`src/rtl/ctrl_pkg.sv`:
```
// Shared opcodes, state encodings, error codes and the strobe bundle for the
// hard-wired datapath control sequencer.
package ctrl_pkg;

  localparam int OP_W = 5;

  localparam logic [OP_W-1:0] OP_ADD  = 5'b00011;
  localparam logic [OP_W-1:0] OP_SUB  = 5'b00100;
  localparam logic [OP_W-1:0] OP_AND  = 5'b00101;
  localparam logic [OP_W-1:0] OP_OR   = 5'b00110;
  localparam logic [OP_W-1:0] OP_ADDI = 5'b01100;
  localparam logic [OP_W-1:0] OP_ANDI = 5'b01101;
  localparam logic [OP_W-1:0] OP_ORI  = 5'b01110;
  localparam logic [OP_W-1:0] OP_NOP  = 5'b11010;
  localparam logic [OP_W-1:0] OP_HALT = 5'b11011;

  typedef enum logic [2:0] {
    S_IDLE = 3'd0,
    S_T0   = 3'd1,
    S_T1   = 3'd2,
    S_T2   = 3'd3,
    S_T3   = 3'd4,
    S_T4   = 3'd5,
    S_T5   = 3'd6,
    S_HALT = 3'd7
  } state_t;

  localparam logic [1:0] ERR_NONE    = 2'd0;
  localparam logic [1:0] ERR_HALT    = 2'd1;
  localparam logic [1:0] ERR_ILLEGAL = 2'd2;
  localparam logic [1:0] ERR_MEM     = 2'd3;

  // Field order is the packed order of the top-level strobe outputs (MSB first).
  typedef struct packed {
    logic pc_out;
    logic mar_in;
    logic inc_pc;
    logic z_in;
    logic read;
    logic mdr_in;
    logic mdr_out;
    logic ir_in;
    logic y_in;
    logic zlow_out;
    logic pc_in;
    logic c_out;
    logic gra;
    logic grb;
    logic grc;
    logic r_in;
    logic r_out;
  } strobes_t;

  function automatic logic is_legal(input logic [OP_W-1:0] op);
    case (op)
      OP_ADD, OP_SUB, OP_AND, OP_OR,
      OP_ADDI, OP_ANDI, OP_ORI,
      OP_NOP, OP_HALT: is_legal = 1'b1;
      default:         is_legal = 1'b0;
    endcase
  endfunction

endpackage

```
`src/rtl/ctrl_decode.sv`:
```
// Combinational strobe decode: current state plus opcode -> datapath strobes,
// ALU op and an opcode-legal flag.
module ctrl_decode
  import ctrl_pkg::*;
(
  input  logic [2:0]      state,
  input  logic [OP_W-1:0] opcode,
  input  logic            first_wait,
  output logic [16:0]     strobes,
  output logic [OP_W-1:0] alu_op,
  output logic            legal
);

  strobes_t s;

  assign strobes = s;

  always_comb begin
    s      = '0;
    alu_op = '0;
    legal  = is_legal(opcode);
    case (state_t'(state))
      S_T0: begin
        s.pc_out = 1'b1;
        s.mar_in = 1'b1;
        s.inc_pc = 1'b1;
        s.z_in   = 1'b1;
        alu_op   = OP_ADD;
      end
      S_T1: begin
        // PC write-back happens once, not on every stalled memory cycle.
        s.zlow_out = 1'b1;
        s.pc_in    = first_wait;
        s.read     = 1'b1;
        s.mdr_in   = 1'b1;
      end
      S_T2: begin
        s.mdr_out = 1'b1;
        s.ir_in   = 1'b1;
      end
      S_T3: begin
        if (legal && opcode != OP_NOP && opcode != OP_HALT) begin
          s.grb   = 1'b1;
          s.r_out = 1'b1;
          s.y_in  = 1'b1;
        end
      end
      S_T4: begin
        case (opcode)
          OP_ADD, OP_SUB, OP_AND, OP_OR: begin
            s.grc  = 1'b1;
            s.r_out = 1'b1;
            s.z_in = 1'b1;
            alu_op = opcode;
          end
          OP_ADDI: begin s.c_out = 1'b1; s.z_in = 1'b1; alu_op = OP_ADD; end
          OP_ANDI: begin s.c_out = 1'b1; s.z_in = 1'b1; alu_op = OP_AND; end
          OP_ORI:  begin s.c_out = 1'b1; s.z_in = 1'b1; alu_op = OP_OR;  end
          default: ;
        endcase
      end
      S_T5: begin
        s.zlow_out = 1'b1;
        s.gra      = 1'b1;
        s.r_in     = 1'b1;
      end
      default: ;
    endcase
  end

endmodule

```
`src/rtl/datapath_ctrl_seq.sv`:
```
// Hard-wired fetch/execute control sequencer driving the Datapath strobes.
// Optional retired-instruction counter enabled by CTRL_INSTR_COUNT_EN.
module datapath_ctrl_seq
  import ctrl_pkg::*;
#(
  parameter int OPW         = 5,
  parameter int MEM_TIMEOUT = 15
) (
  input  logic           clk,
  input  logic           Clear,
  input  logic           run,
  input  logic [31:0]    ir,
  input  logic           mem_ready,
  output logic           PCout,
  output logic           MARin,
  output logic           IncPC,
  output logic           Zin,
  output logic           Read,
  output logic           MDRin,
  output logic           MDRout,
  output logic           IRin,
  output logic           Yin,
  output logic           Zlowout,
  output logic           PCin,
  output logic           Cout,
  output logic           Gra,
  output logic           Grb,
  output logic           Grc,
  output logic           Rin,
  output logic           Rout,
  output logic [OPW-1:0] alu_op,
  output logic           halted,
  output logic [1:0]     err_code,
  output logic [2:0]     state_dbg
`ifdef CTRL_INSTR_COUNT_EN
  ,
  output logic [31:0]    instr_count
`endif
);

  localparam logic [7:0] TMO = 8'(MEM_TIMEOUT);

  state_t          state_q;
  logic [7:0]      wait_q;
  logic [1:0]      err_q;
  logic [OP_W-1:0] op_q;
  logic [OP_W-1:0] ir_op;
  logic [OP_W-1:0] dec_op;
  logic [16:0]     dec_strobes;
  logic [OP_W-1:0] dec_alu;
  logic            dec_legal;
  logic            unused_ir_fields;

  assign ir_op            = ir[31:27];
  assign unused_ir_fields = ^ir[26:0];
  // IR is only trustworthy in T3; afterwards the latched copy steers T4/T5.
  assign dec_op = (state_q == S_T3) ? ir_op : op_q;

  ctrl_decode u_decode (
    .state      (state_q),
    .opcode     (dec_op),
    .first_wait (wait_q == 8'd0),
    .strobes    (dec_strobes),
    .alu_op     (dec_alu),
    .legal      (dec_legal)
  );

  assign {PCout, MARin, IncPC, Zin, Read, MDRin, MDRout, IRin,
          Yin, Zlowout, PCin, Cout, Gra, Grb, Grc, Rin, Rout} = dec_strobes;
  assign alu_op    = OPW'(dec_alu);
  assign halted    = (state_q == S_HALT);
  assign err_code  = err_q;
  assign state_dbg = state_q;

  always_ff @(posedge clk) begin
    if (state_q == S_T3) op_q <= ir_op;
  end

  always_ff @(posedge clk or negedge Clear) begin
    if (!Clear) begin
      state_q <= S_IDLE;
      wait_q  <= '0;
      err_q   <= ERR_NONE;
    end else begin
      case (state_q)
        S_IDLE: if (run) state_q <= S_T0;
        S_T0: begin
          state_q <= S_T1;
          wait_q  <= '0;
        end
        S_T1: begin
          // A ready on the timeout cycle still completes the fetch.
          if (mem_ready) begin
            state_q <= S_T2;
            wait_q  <= '0;
          end else if (wait_q + 8'd1 == TMO) begin
            state_q <= S_HALT;
            err_q   <= ERR_MEM;
          end else begin
            wait_q <= wait_q + 8'd1;
          end
        end
        S_T2: state_q <= S_T3;
        S_T3: begin
          if (ir_op == OP_NOP) begin
            state_q <= run ? S_T0 : S_IDLE;
          end else if (ir_op == OP_HALT) begin
            state_q <= S_HALT;
            err_q   <= ERR_HALT;
          end else if (!dec_legal) begin
            state_q <= S_HALT;
            err_q   <= ERR_ILLEGAL;
          end else begin
            state_q <= S_T4;
          end
        end
        S_T4: state_q <= S_T5;
        S_T5: state_q <= run ? S_T0 : S_IDLE;
        default: ;
      endcase
    end
  end

`ifdef CTRL_INSTR_COUNT_EN
  logic [31:0] instr_cnt_q;
  logic        retire;

  assign retire      = (state_q == S_T5) || (state_q == S_T3 && ir_op == OP_NOP);
  assign instr_count = instr_cnt_q;

  always_ff @(posedge clk or negedge Clear) begin
    if (!Clear)      instr_cnt_q <= '0;
    else if (retire) instr_cnt_q <= instr_cnt_q + 32'd1;
  end
`endif

endmodule
```
`config.mk`:
```
export PLATFORM = asap7
export DESIGN_NAME = datapath_ctrl_seq
export DESIGN_NICKNAME = d
export VERILOG_FILES = /design/src/rtl/ctrl_pkg.sv /design/src/rtl/ctrl_decode.sv /design/src/rtl/datapath_ctrl_seq.sv
export SDC_FILE = /design/constraint.sdc
export NUM_CORES = 1
export LEC_CHECK = 0
export BUFFER_PORTS_ARGS = -buffer_cell BUFx2_ASAP7_75t_R
export CAP_MARGIN = 40
export CORE_AREA = 1 1 7.7 7.9
export CORNER = BC
export CTS_CLUSTER_SIZE = 8
export DETAILED_ROUTE_END_ITERATION = 6
export DIE_AREA = 0 0 8.7 8.9
export GPL_TIMING_DRIVEN = 0
export HOLD_SLACK_MARGIN = 5.0
export PLACE_DENSITY_LB_ADDON = 0.05
export SYNTH_ARGS = -nofsm -noshare
export SYNTH_HDL_FRONTEND = slang
export SYNTH_SLANG_ARGS = --single-unit
```
`constraint.sdc`:
```
# times in ps, capacitances in fF
create_clock -name clk -period 405 [get_ports clk]
set_clock_uncertainty 5 [all_clocks]
set_input_delay 81 -clock clk [delete_from_list [all_inputs] [get_ports clk]]
set_output_delay 81 -clock clk [all_outputs]
set_load 3 [all_outputs]
```
# Yosys cells after proc, flatten, opt, wreduce, memory -nomap -nowiden
# Memory sizes are Yosys's and may differ from the RTL's.
# Cells that the tools add are included.
classes:
  n_mux: 35
  eq_ne: 26
  bitwise_logic: 0
  n_lt_le_gt_ge: 0
  mul: 0
  addsub: 1
  div_mod_pow: 0
  n_reduce_logical: 14
  shift: 0
ops:
  columns: ["op", "n"]
  rows:
  - ["$pmux W3 S7", 1]
  - ["$pmux W5 S4", 1]
  - ["$mux W2", 9]
  - ["$mux W8", 2]
  - ["$pmux W8 S2", 1]
  - ["$eq A5 B3 Y1 const B", 3]
  - ["$eq A5 B4 Y1 const B", 3]
  - ["$mux W3", 5]
  - ["$eq A3 B3 Y1 const B", 4]
  - ["$mux W1", 11]
  - ["$eq A5 B5 Y1 const B", 2]
  - ["$ne A5 B5 Y1 const B", 2]
  - ["$pmux W5 S2", 1]
  - ["$add A8 B1 Y8 const B", 1]
  - ["$eq A8 B4 Y1 const B", 1]
  - ["$logic_not A8 Y1", 1]
  - ["$ne A2 B2 Y1 const B", 4]
  - ["$reduce_bool A7 Y1", 1]
  - ["$reduce_or A7 Y1", 1]
  - ["$eq A3 B2 Y1 const B", 2]
  - ["$ne A3 B3 Y1 const B", 2]
  - ["$eq A5 B2 Y1 const B", 1]
  - ["$mux W5", 1]
  - ["$reduce_and A5 Y1", 1]
  - ["12 further kinds", 15]
word_totals:
  mem_count: 1
  reg_bits: 18
  latch_bits: 0
  output_inout_bits: 28
  in_bits: 36
  wordCells: 81
  mem_bits_rw: 0
  mem_bits_ro: 32
memory_table:
  columns: ["name", "depth", "width", "read_ports", "rd_clocked_by_memory_dff", "wr", "line", "rtl"]
  rows:
  - ["(name not given)", 32, 1, 1, 0, 0, "ctrl_pkg.sv:55", "case (op)"]

# Logic depth before layout (Yosys ltp)
# Gate-level depths: netlist of run 1.
depth:
  word_depth: 7
  ltp_mapped: 8
  mapped_depth_nobuf: 6

# By module
# From an unflattened synthesis of run 1, not the netlist that was laid out.
unflattened:
  hier_cells: 177
  hier_area_um2: 20.995
modules_own_cells:
  columns: ["mod", "area_each_um2", "seq_area_each_um2", "n_inst", "cells_per_inst"]
  rows:
  - ["datapath_ctrl_seq", 16.023, 6.386, 1, 123]
  - ["ctrl_decode", 4.972, 0.000, 1, 54]

# Worst setup path before layout of run 1
# Ideal clock, no wire load.
synth_timing:
  path_type: "flip-flop to output port"
  from: "reg state_q[2], in the netlist state_dbg[2]"
  to: "out Yin"
  t_arrival_ps: 207.6
  required_ps: 319.0
  slack_ps: 111.4
  path_stages_with_launch: 8
  path_cell_list: "DFFASRHQNx1 -> INVx1 -> BUFx2 -> AND3x1 -> OA222x2 -> OA21x2 -> AND2x2 -> BUFx2"
synth_via:
  elab_chain_cells: 7
  word_cells_on_any_way: 9
  classes_between: "eq/ne (3); mux (3); reduce/logical (2); memory (1)"
synth_lines:
  columns: ["element", "line", "rtl"]
  rows:
  - ["start: declaration", "datapath_ctrl_seq.sv:43", "state_t state_q;"]
  - ["start signal: assignment", "datapath_ctrl_seq.sv:106", "state_q <= run ? S_T0 : S_IDLE;"]
  - ["start signal: assignment", "datapath_ctrl_seq.sv:118", "S_T5: state_q <= run ? S_T0 : S_IDLE;"]
  - ["$eq A3 B3 Y1 *", null, null]
  - ["$mux W5", null, null]
  - ["$mem_v2 Z32 W1 or $ne A5 B5 Y1 (tied branches)", null, null]
  - ["$logic_and A1 B1 Y1 (2 in a row)", "ctrl_decode.sv:42", "if (legal && opcode != OP_NOP && opcode != OP_HALT) begin"]
  - ["$mux W1", null, null]
  - ["$mux W1 *", null, null]
  - ["end: declaration", "datapath_ctrl_seq.sv:22", "output logic Yin,"]
# Mark *: on every way between the ends. The rest lies on a longest branch, timed or not.

# Worst setup path in the final report of run 1
layout_timing:
  from: "reg state_q[2], in the netlist state_dbg[2]"
  to: "out Yin"
layout_via:
  elab_chain_cells: 7
  word_cells_on_any_way: 9
  classes_between: "eq/ne (3); mux (3); reduce/logical (2); memory (1)"
layout_lines:
  columns: ["element", "line", "rtl"]
  rows:
  - ["$eq A3 B3 Y1 *", "ctrl_decode.sv:22, datapath_ctrl_seq.sv:57", null]
  - ["$mux W5", null, null]
  - ["$mem_v2 Z32 W1 or $ne A5 B5 Y1 (tied branches)", null, null]
  - ["$logic_and A1 B1 Y1 (2 in a row)", "ctrl_decode.sv:42", null]
  - ["$mux W1", "ctrl_decode.sv:42", null]
  - ["$mux W1 *", "ctrl_decode.sv:22", "case (state_t'(state))"]
# Marked as above.

==> results of run 1 <==
## sequential cells by signal, indices dropped and copies added (netlist names)
register / cells
op_q: 5
wait_q: 8
err_code: 2
state_dbg: 3
## final cells by class
class | count | share of cell area (%)
tap | 50 | 5.123
tie | 15 | 2.305
inverter | 25 | 3.893
clock buffer | 4 | 1.025
multi-input combinational | 133 | 50.72
timing repair buffer | 34 | 8.709
buffer | 21 | 5.789
sequential | 18 | 22.44
## placed cells by master, fill, tap and decap left out, drive strengths merged, types with 6 or more instances in the layout
| cell type | Yosys | final |
|---|---|---|
| AND2 | 11 | 11 |
| OA211 | 10 | 10 |
| OA21 | 12 | 12 |
| OR3 | 11 | 11 |
| AND3 | 15 | 15 |
| AO21 | 7 | 7 |
| OR4 | 7 | 7 |
| TIEHI | 1 | 13 |
| INV | 25 | 25 |
| AND4 | 10 | 10 |
| OR2 | 6 | 6 |
| DFFASRHQN | 13 | 13 |
| NAND2 | 11 | 11 |
| BUF | 21 | 59 |
## cells by family (layout without fill, tap and decap cells)
group,after synthesis,count (layout),share of synthesized area (%)
and+or+nand+nor,77,77,30.56
AOI/OAI and AO/OA,56,56,30.44
buffers and inverters,46,84,11.65
DFF,18,18,26.99
other,2,15,0.3697
## path summary, 6_finish.rpt
kind                                to  slack (ps)
max                                Yin          51
min                            op_q[0]          37
max reg2reg                  wait_q[2]         175
min reg2reg                    op_q[0]          37
max in group asynchronous  err_code[0]         341
min in group asynchronous    wait_q[7]          44
## report_power, final
group          internal, mW  switching, mW  total [mW]
Clock                0.0132         0.0213      0.0346
Sequential           0.0905         0.0243       0.115
Combinational         0.167          0.213       0.380
Total                 0.271          0.259       0.529
## critical path, delay by kind of cell (launching register included)
kind	cells	cell delay [ps]
and+or+nand+nor	2	38
DFF	1	56
buffers and inverters	4	91
AOI/OAI and AO/OA	2	46
## synthesized netlist by cell type (2+ instances only)
master and instances:
NOR2x1 3, OA21x2 12, DFFASRHQNx1 13, INVx1 24
OA22x2 2, OR4x1 5, OR2x2 5, BUFx3 3
AND2x2 11, OA31x2 2, BUFx2 17, OR4x2 2
OA211x2 10, AO32x1 3, DFFHQNx1 5, AND3x1 15
AOI22x1 2, AO211x2 2, AO21x1 7, OAI21x1 4
AOI211x1 3, NAND2x1 11, OAI22x1 5, OR3x1 10
AND4x1 9
## layer usage
| layer | share of wire, % | routed length (um) |
|---|---|---|
| M2 | 34 | 180 |
| M3 | 53 | 280 |
| M4 | 8.3 | 44 |
| M5 | 4.7 | 25 |
| M6 | 0 | 0 |
| M7 | 0 | 0 |
## stage by stage
step / setup slack (ps) / instance area (um2) / hold WS (ps) / power (mW)
2_1_floorplan: 111.4 / 24.23 / 33.38 / 0.4233
3_3_place_gp: 92.14 / 28.17 / 36.15 / 0.4953
3_5_place_dp: 93.21 / 28.17 / 36.32 / 0.4956
4_1_cts: 52.36 / 28.46 / 36.91 / 0.5293
5_1_grt: 42.78 / 28.46 / 37.79 / 0.5497
6_report: 50.73 / 28.46 / 36.94 / 0.5294
==> metrics, run 1 <==
Post-Syn Area 23.66 um2; area of the multi-input gates roughly 14 um2; gr busiest metal M3; Synth cell types 39; post-synth top area share a little over a fifth; top post-synthesis cells by area DFFASRHQNx1 (21%), DFFHQNx1 (6.2%), AND3x1 (5.5%); Total Die Area approximately 77 um2; Vias/cell 6.800; Critical R2R Launch wait_q[0]; non-filler instance count after layout 300; flops & latches, synth 18; post_cts resized 0; fraction of layout instances using a drive strength above 1 approximately 44%; post-CTS setup buffer count 0; Max Cap Viol 0; final wirelength between 500 and 600 um; crit-path max FO 10; yosys warns 1; IO buf count 34; H-Tree Depth 1; routed wire length per instance approximately 1.8 um; CTS buffer count 3; Clk Latency, worst-skew pair approximately 33 ps; FFs w/ async S/R, synth ~72%; clock period minus worst slack around 350 ps; Final Max Tran Viols 0; DR DRC count 0; unrepaired setup endpoints after global routing no; CP Launch Point state_dbg[2]; register area share after synthesis 26.99%; Worst VDD drop 0.002808 V; CTS tree built; clock root buffer BUFx2; slowest library cell on the worst path DFFASRHQNx1; setup violators final 0; critical path class flop to primary output; Primary FF master, synth DFFASRHQNx1; dpl hpwl between 400 and 500 um; Syn Area/Cell between 0.1 and 0.15 um2; GRT Total Usage 8.610%; Max Fclk about 2800 MHz; vias after detailed routing between 2000 and 2500; Largest stage delay, worst path between 50 and 60 ps; Final period util ~87%; Num Clock Sinks 18; M3 Usage GRT between 10% and 20%; fillers between 200 and 300; Pre-Repair DR Iteration Count 4; DRT antenna net count 0; Final #Nets roughly 290; CP startpoint kind flop; Worst Reg-to-Reg Cells 6; gpl congestion around 0.51; Crit path top cell by count BUFx2; final design utilization between 60% and 70%; M2 Track Usage GR 16.83%; Initial Utilization 52.78%; DRT iter0 DRCs 24; P&R area growth vs syn 20.27%; Slew HR about 84%; placed insts between 200 and 300; Worst Path Required about 320 ps; outcome complete, no violations; hold depth 1; Worst Path Arrival approximately 270 ps; FF+latch area ~6.4 um2; crit path capture type primary output; hold_buf cts 0; IO Pins 64; M4 GRT Util 2.273%; core area between 40 and 50 um2; Hold WC Path Type flop to flop; cell accounting for the most synthesized area DFFASRHQNx1; first-pass GRT wire length 866 um; vias in the first global route ~1900; post-route setup TNS 0 ps; Post-Syn Instances 199; n_diodes 0; Worst-Margin Slew approximately 52 ps; row cnt 25; Fin. Hold Viols 0; Die Ht between 8 and 9 um; Leak about 16 nW; CTS max path bufs 2; maximum number of pins on one net before global-route repair 14; min-delay src op_q[0]; Pwr per Cell Area around 19000 mW/mm2; crit path cell chain INVx1, BUFx2, AND3x1, OA222x2, OA21x2, AND2x2, BUFx2, BUFx2; Reg clk slew, reported paths between 20 and 25 ps; aggregate global routing overflow 0; die span in x roughly 8.7 um
Note: power is estimated with default switching activity, not from simulation.
==> inputs of run 2 (changes only) <==
--- a/config.mk
+++ b/config.mk
@@ -7,14 +7,16 @@
 export LEC_CHECK = 0
 export BUFFER_PORTS_ARGS = -buffer_cell BUFx2_ASAP7_75t_R
 export CAP_MARGIN = 40
-export CORE_AREA = 1 1 7.7 7.9
+export CORE_AREA = 1 1 8 8.2
 export CORNER = BC
 export CTS_CLUSTER_SIZE = 8
 export DETAILED_ROUTE_END_ITERATION = 6
-export DIE_AREA = 0 0 8.7 8.9
+export DIE_AREA = 0 0 9 9.2
 export GPL_TIMING_DRIVEN = 0
 export HOLD_SLACK_MARGIN = 5.0
 export PLACE_DENSITY_LB_ADDON = 0.05
 export SYNTH_ARGS = -nofsm -noshare
 export SYNTH_HDL_FRONTEND = slang
+export SYNTH_HIERARCHICAL = 1
+export SYNTH_MINIMUM_KEEP_SIZE = 0
 export SYNTH_SLANG_ARGS = --single-unit
==> metrics, run 2 <==
most common cell in the netlist INVx1; GRT Total Usage between 6 and 7%; P&R area growth vs syn 23.33%; Fin. Hold Viols 0; clock root buffer BUFx2; switching part of the total between 40% and 50%; commonest cells after routing, fill and taps aside BUFx2 (47), INVx1 (21), NAND2x1 (15); Final period util a little over 90%; post-synth top area share a little under a quarter; CTS max path bufs 2; Post-Syn Area between 20 and 25 um2; Post-Syn Instances roughly 180; routed wire length per instance 1.496 um; CP startpoint kind flop; Hold WC Path Type flop to flop; unrepaired setup endpoints after global routing no; Most flops, register wait_q; setup violators final 0; Vias/cell roughly 6.0; Leak roughly 15 nW; vias in the first global route approximately 1700; hold depth 1; cell accounting for the most synthesized area DFFASRHQNx1; Clk Latency, worst-skew pair between 30 and 40 ps; Num Clock Sinks 18; Syn Area/Cell between 0.1 and 0.15 um2; M4 routed WL about 30 um; clock period minus worst slack ~380 ps; non-filler instance count after layout 280; Worst VDD drop about 0.0036 V; hold_buf cts 0; r2r endpoint state_dbg[1]; post-CTS setup buffer count 0; Die Ht ~9.2 um; Primary FF master, synth DFFASRHQNx1; Pwr per Cell Area roughly 23000 mW/mm2; dpl hpwl 339 um; Total Die Area ~83 um2; Min-Delay Endpoint err_code[1]; min-delay src err_code[1]; IO buf count 34; Pre-Repair DR Iteration Count 3; Final Max Tran Viols 0; placed insts approximately 280; CP Launch Point state_dbg[1]; FF+latch area around 6.4 um2; post-route setup TNS 0 ps; CTS buffer count 3; n_diodes 0; core area 48.90 um2; DRT iter0 DRCs 25; fraction of layout instances using a drive strength above 1 roughly two fifths; reg-to-reg setup timing slack 97 ps; routed wl M3 roughly 240 um; top post-synthesis cells by area DFFASRHQNx1 (23%), DFFHQNx1 (6.9%), NAND2x1 (6.3%); Worst Reg-to-Reg Cells 14; area of the multi-input gates between 10 and 15 um2; DR DRC count 0; register area share after synthesis a little over 30%; CTS tree built; most common cell after layout, fill and taps aside BUFx2; most frequent cells after synthesis INVx1 (21), NAND2x1 (15), DFFASRHQNx1 (13); Max Cap Viol 0; Synth cell types 36; max reg flops 8; Final #Nets around 270; outcome complete, no violations; Worst-Margin Slew between 50 and 60 ps; Reg clk slew, reported paths around 24 ps; Psw approximately 280 uW; maximum number of pins on one net before global-route repair 14; yosys warns 33; aggregate global routing overflow 0; crit-path max FO 10; H-Tree Depth 1; Worst Path Required about 320 ps; combinational cell fraction of total power around 72%; cell internal pwr 315.2 uW; Sequential Power Share 21.6%; first-pass GRT wire length 714 um; post_cts resized 0; fillers ~300; die span in x 9 um; crit path capture type primary output; DRT antenna net count 0; Slew HR between 80% and 90%; Initial Utilization approximately 43%; row cnt 26; Max Fclk 2654 MHz; gpl congestion between 0.5 and 0.6; FFs w/ async S/R, synth 72.22%; Critical R2R Launch state_dbg[1]; final wirelength about 420 um; M2 wire length ~130 um; Clk pwr share 6.5%; IO Pins 64; vias after detailed routing 1679; Worst Path Arrival 291 ps; critical path class flop to primary output; flops & latches, synth 18
==> run 2: cell count changes after synthesis, sizes merged, moves of 4 or more <==
cell | previous run | this run
AND2 | 11 | 7
AO21 | 7 | 11
AOI21 | 1 | 7
NAND2 | 11 | 18
NOR2 | 3 | 9
OA211 | 10 | 4
OAI22 | 5 | 1
==> run 2: how the worst max path moves through the flow <==
stage,end,slack (ps),cells past startpoint
final,Rout,28,11
after global routing,Rout,16,11
after CTS,Rout,28,11
after detailed placement,Rout,69,11
after global placement,Rout,70,11
after floorplan,Rout,78,10
==> run 2: layout make-up <==
type / instances / area share [%]
plain buffers: 18 / 6.532
clock buffers: 4 / 1.295
inverters: 22 / 3.773
multi-input cells: 117 / 45.78
flip-flops and latches: 18 / 24.66
well taps: 52 / 5.856
tie cells: 15 / 2.534
repair buffers: 34 / 9.572
==> run 2: cells by family after synthesis <==
logic type,share of synthesized area (%)
xor+xnor,0.7639
buf+inv,12.71
compound gates,21.39
flops,30.42
simple gates,34.31
other cells,0.4167
==> run 2: metal layers <==
| metal | global-route usage, % | share of wire [%] |
|---|---|---|
| M7 | 0 | 0 |
| M6 | 0 | 0 |
| M5 | 2.083 | 4.1 |
| M4 | 2.041 | 7.2 |
| M3 | 15.38 | 57 |
| M2 | 12.37 | 32 |
==> run 2: per-stage QoR <==
| step | setup WS, ps | power, mW | cell area (um2) | utilization [%] | hold slack [ps] |
|---|---|---|---|---|---|
| after global routing | 15.87 | 0.6137 | 25.89 | 52.95 | 36.80 |
| after global placement | 69.60 | 0.5517 | 25.56 | 52.27 | 34.40 |
| after detailed placement | 69.19 | 0.5567 | 25.56 | 52.27 | 35.40 |
| after floorplan | 77.93 | 0.4845 | 21.56 | - | 33.04 |
| after CTS | 28.01 | 0.5944 | 25.89 | 52.95 | 35.85 |
| final | 28.27 | 0.5918 | 25.89 | 52.95 | 35.49 |
==> run 2: power groups by stage <==
stage / combinational [mW] / sequential [mW] / clock [mW]
4_1_cts: 0.428 / 0.128 / 0.0387
3_5_place_dp: 0.426 / 0.131 / 0
2_1_floorplan: 0.357 / 0.128 / 0
5_1_grt: 0.444 / 0.130 / 0.0400
3_3_place_gp: 0.422 / 0.130 / 0
6_report: 0.426 / 0.128 / 0.0383
==> run 2: worst max-delay path: stages (launching register included) <==
cell and delay [ps]:
DFFASRHQNx1 64, NAND2x2 14, OR2x2 19, BUFx2 24, NAND2x1 11, OA21x2 19, BUFx6f 16, NAND2x2 8
OR3x2 29, AOI211x1 16, OR2x2 18, BUFx2 16
==> inputs of run 3 (changes only) <==
--- a/config.mk
+++ b/config.mk
@@ -5,13 +5,14 @@
 export SDC_FILE = /design/constraint.sdc
 export NUM_CORES = 1
 export LEC_CHECK = 0
+export ABC_AREA = 1
 export BUFFER_PORTS_ARGS = -buffer_cell BUFx2_ASAP7_75t_R
 export CAP_MARGIN = 40
-export CORE_AREA = 1 1 8 8.2
+export CORE_AREA = 1 1 8.2 8.4
 export CORNER = BC
 export CTS_CLUSTER_SIZE = 8
 export DETAILED_ROUTE_END_ITERATION = 6
-export DIE_AREA = 0 0 9 9.2
+export DIE_AREA = 0 0 9.2 9.4
 export GPL_TIMING_DRIVEN = 0
 export HOLD_SLACK_MARGIN = 5.0
 export PLACE_DENSITY_LB_ADDON = 0.05
==> metrics, run 3 <==
maximum number of pins on one net before global-route repair 15; most common cell in the netlist INVx1; crit-path max FO 11; routed wire length per instance approximately 1.4 um; dpl hpwl approximately 360 um; Worst VDD drop roughly 0.0038 V; Final period util between 90% and 100%; DR DRC count 0; aggregate global routing overflow 0; Max Cap Viol 0; Reg clk slew, reported paths roughly 23 ps; FFs w/ async S/R, synth a little over 70%; CTS max path bufs 2; final design utilization between 50% and 60%; Final #Nets ~300; post-route setup TNS 0 ps; Hold WC Path Type flop to flop; cell accounting for the most synthesized area DFFASRHQNx1; Post-Syn Area 24.73 um2; Leak 17.26 nW; Final Max Tran Viols 0; design area 30.25 um2; DRT antenna net count 0; placed insts slightly above 300; Clk Latency, worst-skew pair 33 ps; crit path cell chain INVx2, OR3x1, INVx1, BUFx3, NOR2x1, AO21x1, BUFx6f, NAND2x2, NAND2x2, AOI21x1, INVx1, NOR2x1, BUFx2, BUFx2; M2 wire length about 180 um; routed wl M3 around 220 um; DRT iter0 DRCs 23; CTS buffer count 3; GRT Total Usage 6.628%; post-synth top area share 19.93%; worst path setup slack after routing roughly 17 ps; clock period minus worst slack between 300 and 400 ps; clock root buffer BUFx2; top post-synthesis cells by area DFFASRHQNx1 (20%), AOI21x1 (8.0%), OAI21x1 (7.5%); setup violators final 0; fillers 357; Crit path buffers/inverters 7; Fin. Hold Viols 0; CP startpoint kind flop; die span in x slightly above 9 um; register area share after synthesis between 20% and 30%; final total power 661.8 uW; area of the multi-input gates ~15 um2; n_diodes 0; Total Die Area roughly 86 um2; Slew HR around 76%; flops & latches, synth 18; Num Clock Sinks 18; Post-Syn Instances roughly 210; Most flops, register wait_q; outcome complete, no violations; unrepaired setup endpoints after global routing no; IO buf count 34; most common cell after layout, fill and taps aside BUFx2; Worst Path Required about 320 ps; Pre-Repair DR Iteration Count 2; hold_buf cts 0; Syn Area/Cell about 0.12 um2; non-filler instance count after layout 320; row cnt 27; Max Fclk 2575 MHz; fraction of layout instances using a drive strength above 1 ~36%; crit path capture type primary output; vias in the first global route about 1700; P&R area growth vs syn 22.35%; commonest cells after routing, fill and taps aside BUFx2 (47), INVx1 (27), AND3x1 (21); FF+latch area around 6.4 um2; vias after detailed routing roughly 1800; gpl congestion ~0.53; first-pass GRT wire length approximately 750 um; H-Tree Depth 1; CTS tree built; Worst-Margin Slew 75.99 ps; yosys warns 33; CP top delay family buffers and inverters; Synth cell types 35; slowest library cell on the worst path DFFASRHQNx1; Primary FF master, synth DFFASRHQNx1; most frequent cells after synthesis INVx1 (28), AND3x1 (21), NOR2x1 (20); Die Ht roughly 9.4 um; Largest stage delay, worst path 49 ps; Vias/cell about 5.5; Initial Utilization a little under half; final wirelength around 440 um; max reg flops 8; critical path class flop to primary output; Pwr per Cell Area approximately 22000 mW/mm2; dpl cell area 29.35 um2; Min Hold Slack between 30 and 40 ps; IO Pins between 60 and 70; Placement Setup Slack around 12 ps; Worst Path Arrival between 300 and 400 ps; M4 routed WL between 20 and 30 um; core area between 50 and 60 um2
## run 3: power by group
group	total [mW]	switching, mW	internal, mW	leakage, nW
Clock	0.0378	0.0218	0.0160	0.217
Combinational	0.481	0.288	0.194	14.8
Sequential	0.143	0.0345	0.108	2.26
Total	0.662	0.344	0.318	17.3
## run 3: cell type report
class                      count  area share, %
timing repair buffer          40          9.928
clock buffer                   4          1.108
sequential                    18          21.11
tie                           15          2.169
inverter                      36          6.169
tap                           54          5.205
multi-input combinational    138          49.88
buffer                        15          4.434
## run 3: final timing paths
path | start | end | slack [ps] | depth (start not counted)
max in group asynchronous | Clear | err_code[0] | 342 | 1
min in group asynchronous | Clear | wait_q[6] | 43 | 1
hold reg to reg | op_q[1] | op_q[1] | 31 | 1
setup / recovery | state_dbg[1] | Yin | 17 | 14
hold / removal | op_q[1] | op_q[1] | 31 | 1
setup reg to reg | state_dbg[1] | err_code[1] | 104 | 15
## run 3: cell families (layout without fill, tap and decap cells)
kind of cell / Yosys count / count (layout) / share of synthesized area [%]
flops: 18 / 18 / 25.83
other cells: 2 / 15 / 0.3538
buf+inv: 51 / 95 / 12.79
simple gates: 94 / 94 / 40.86
compound gates: 44 / 44 / 20.17
## run 3: metal layers
metal / global-route usage (%) / part of all wire (%)
M2: 14.14 / 41
M4: 2.469 / 6.2
M3: 13.56 / 49
M6: 0 / 0
M5: 1.991 / 4.1
M7: 0 / 0
## run 3: repair_timing
| action | in CTS | in global routing |
|---|---|---|
| pin swaps | 0 | 0 |
| setup buffers | 2 | 4 |
| resized for setup | 2 | 1 |
| setup endpoints to repair | 9 | 1 |
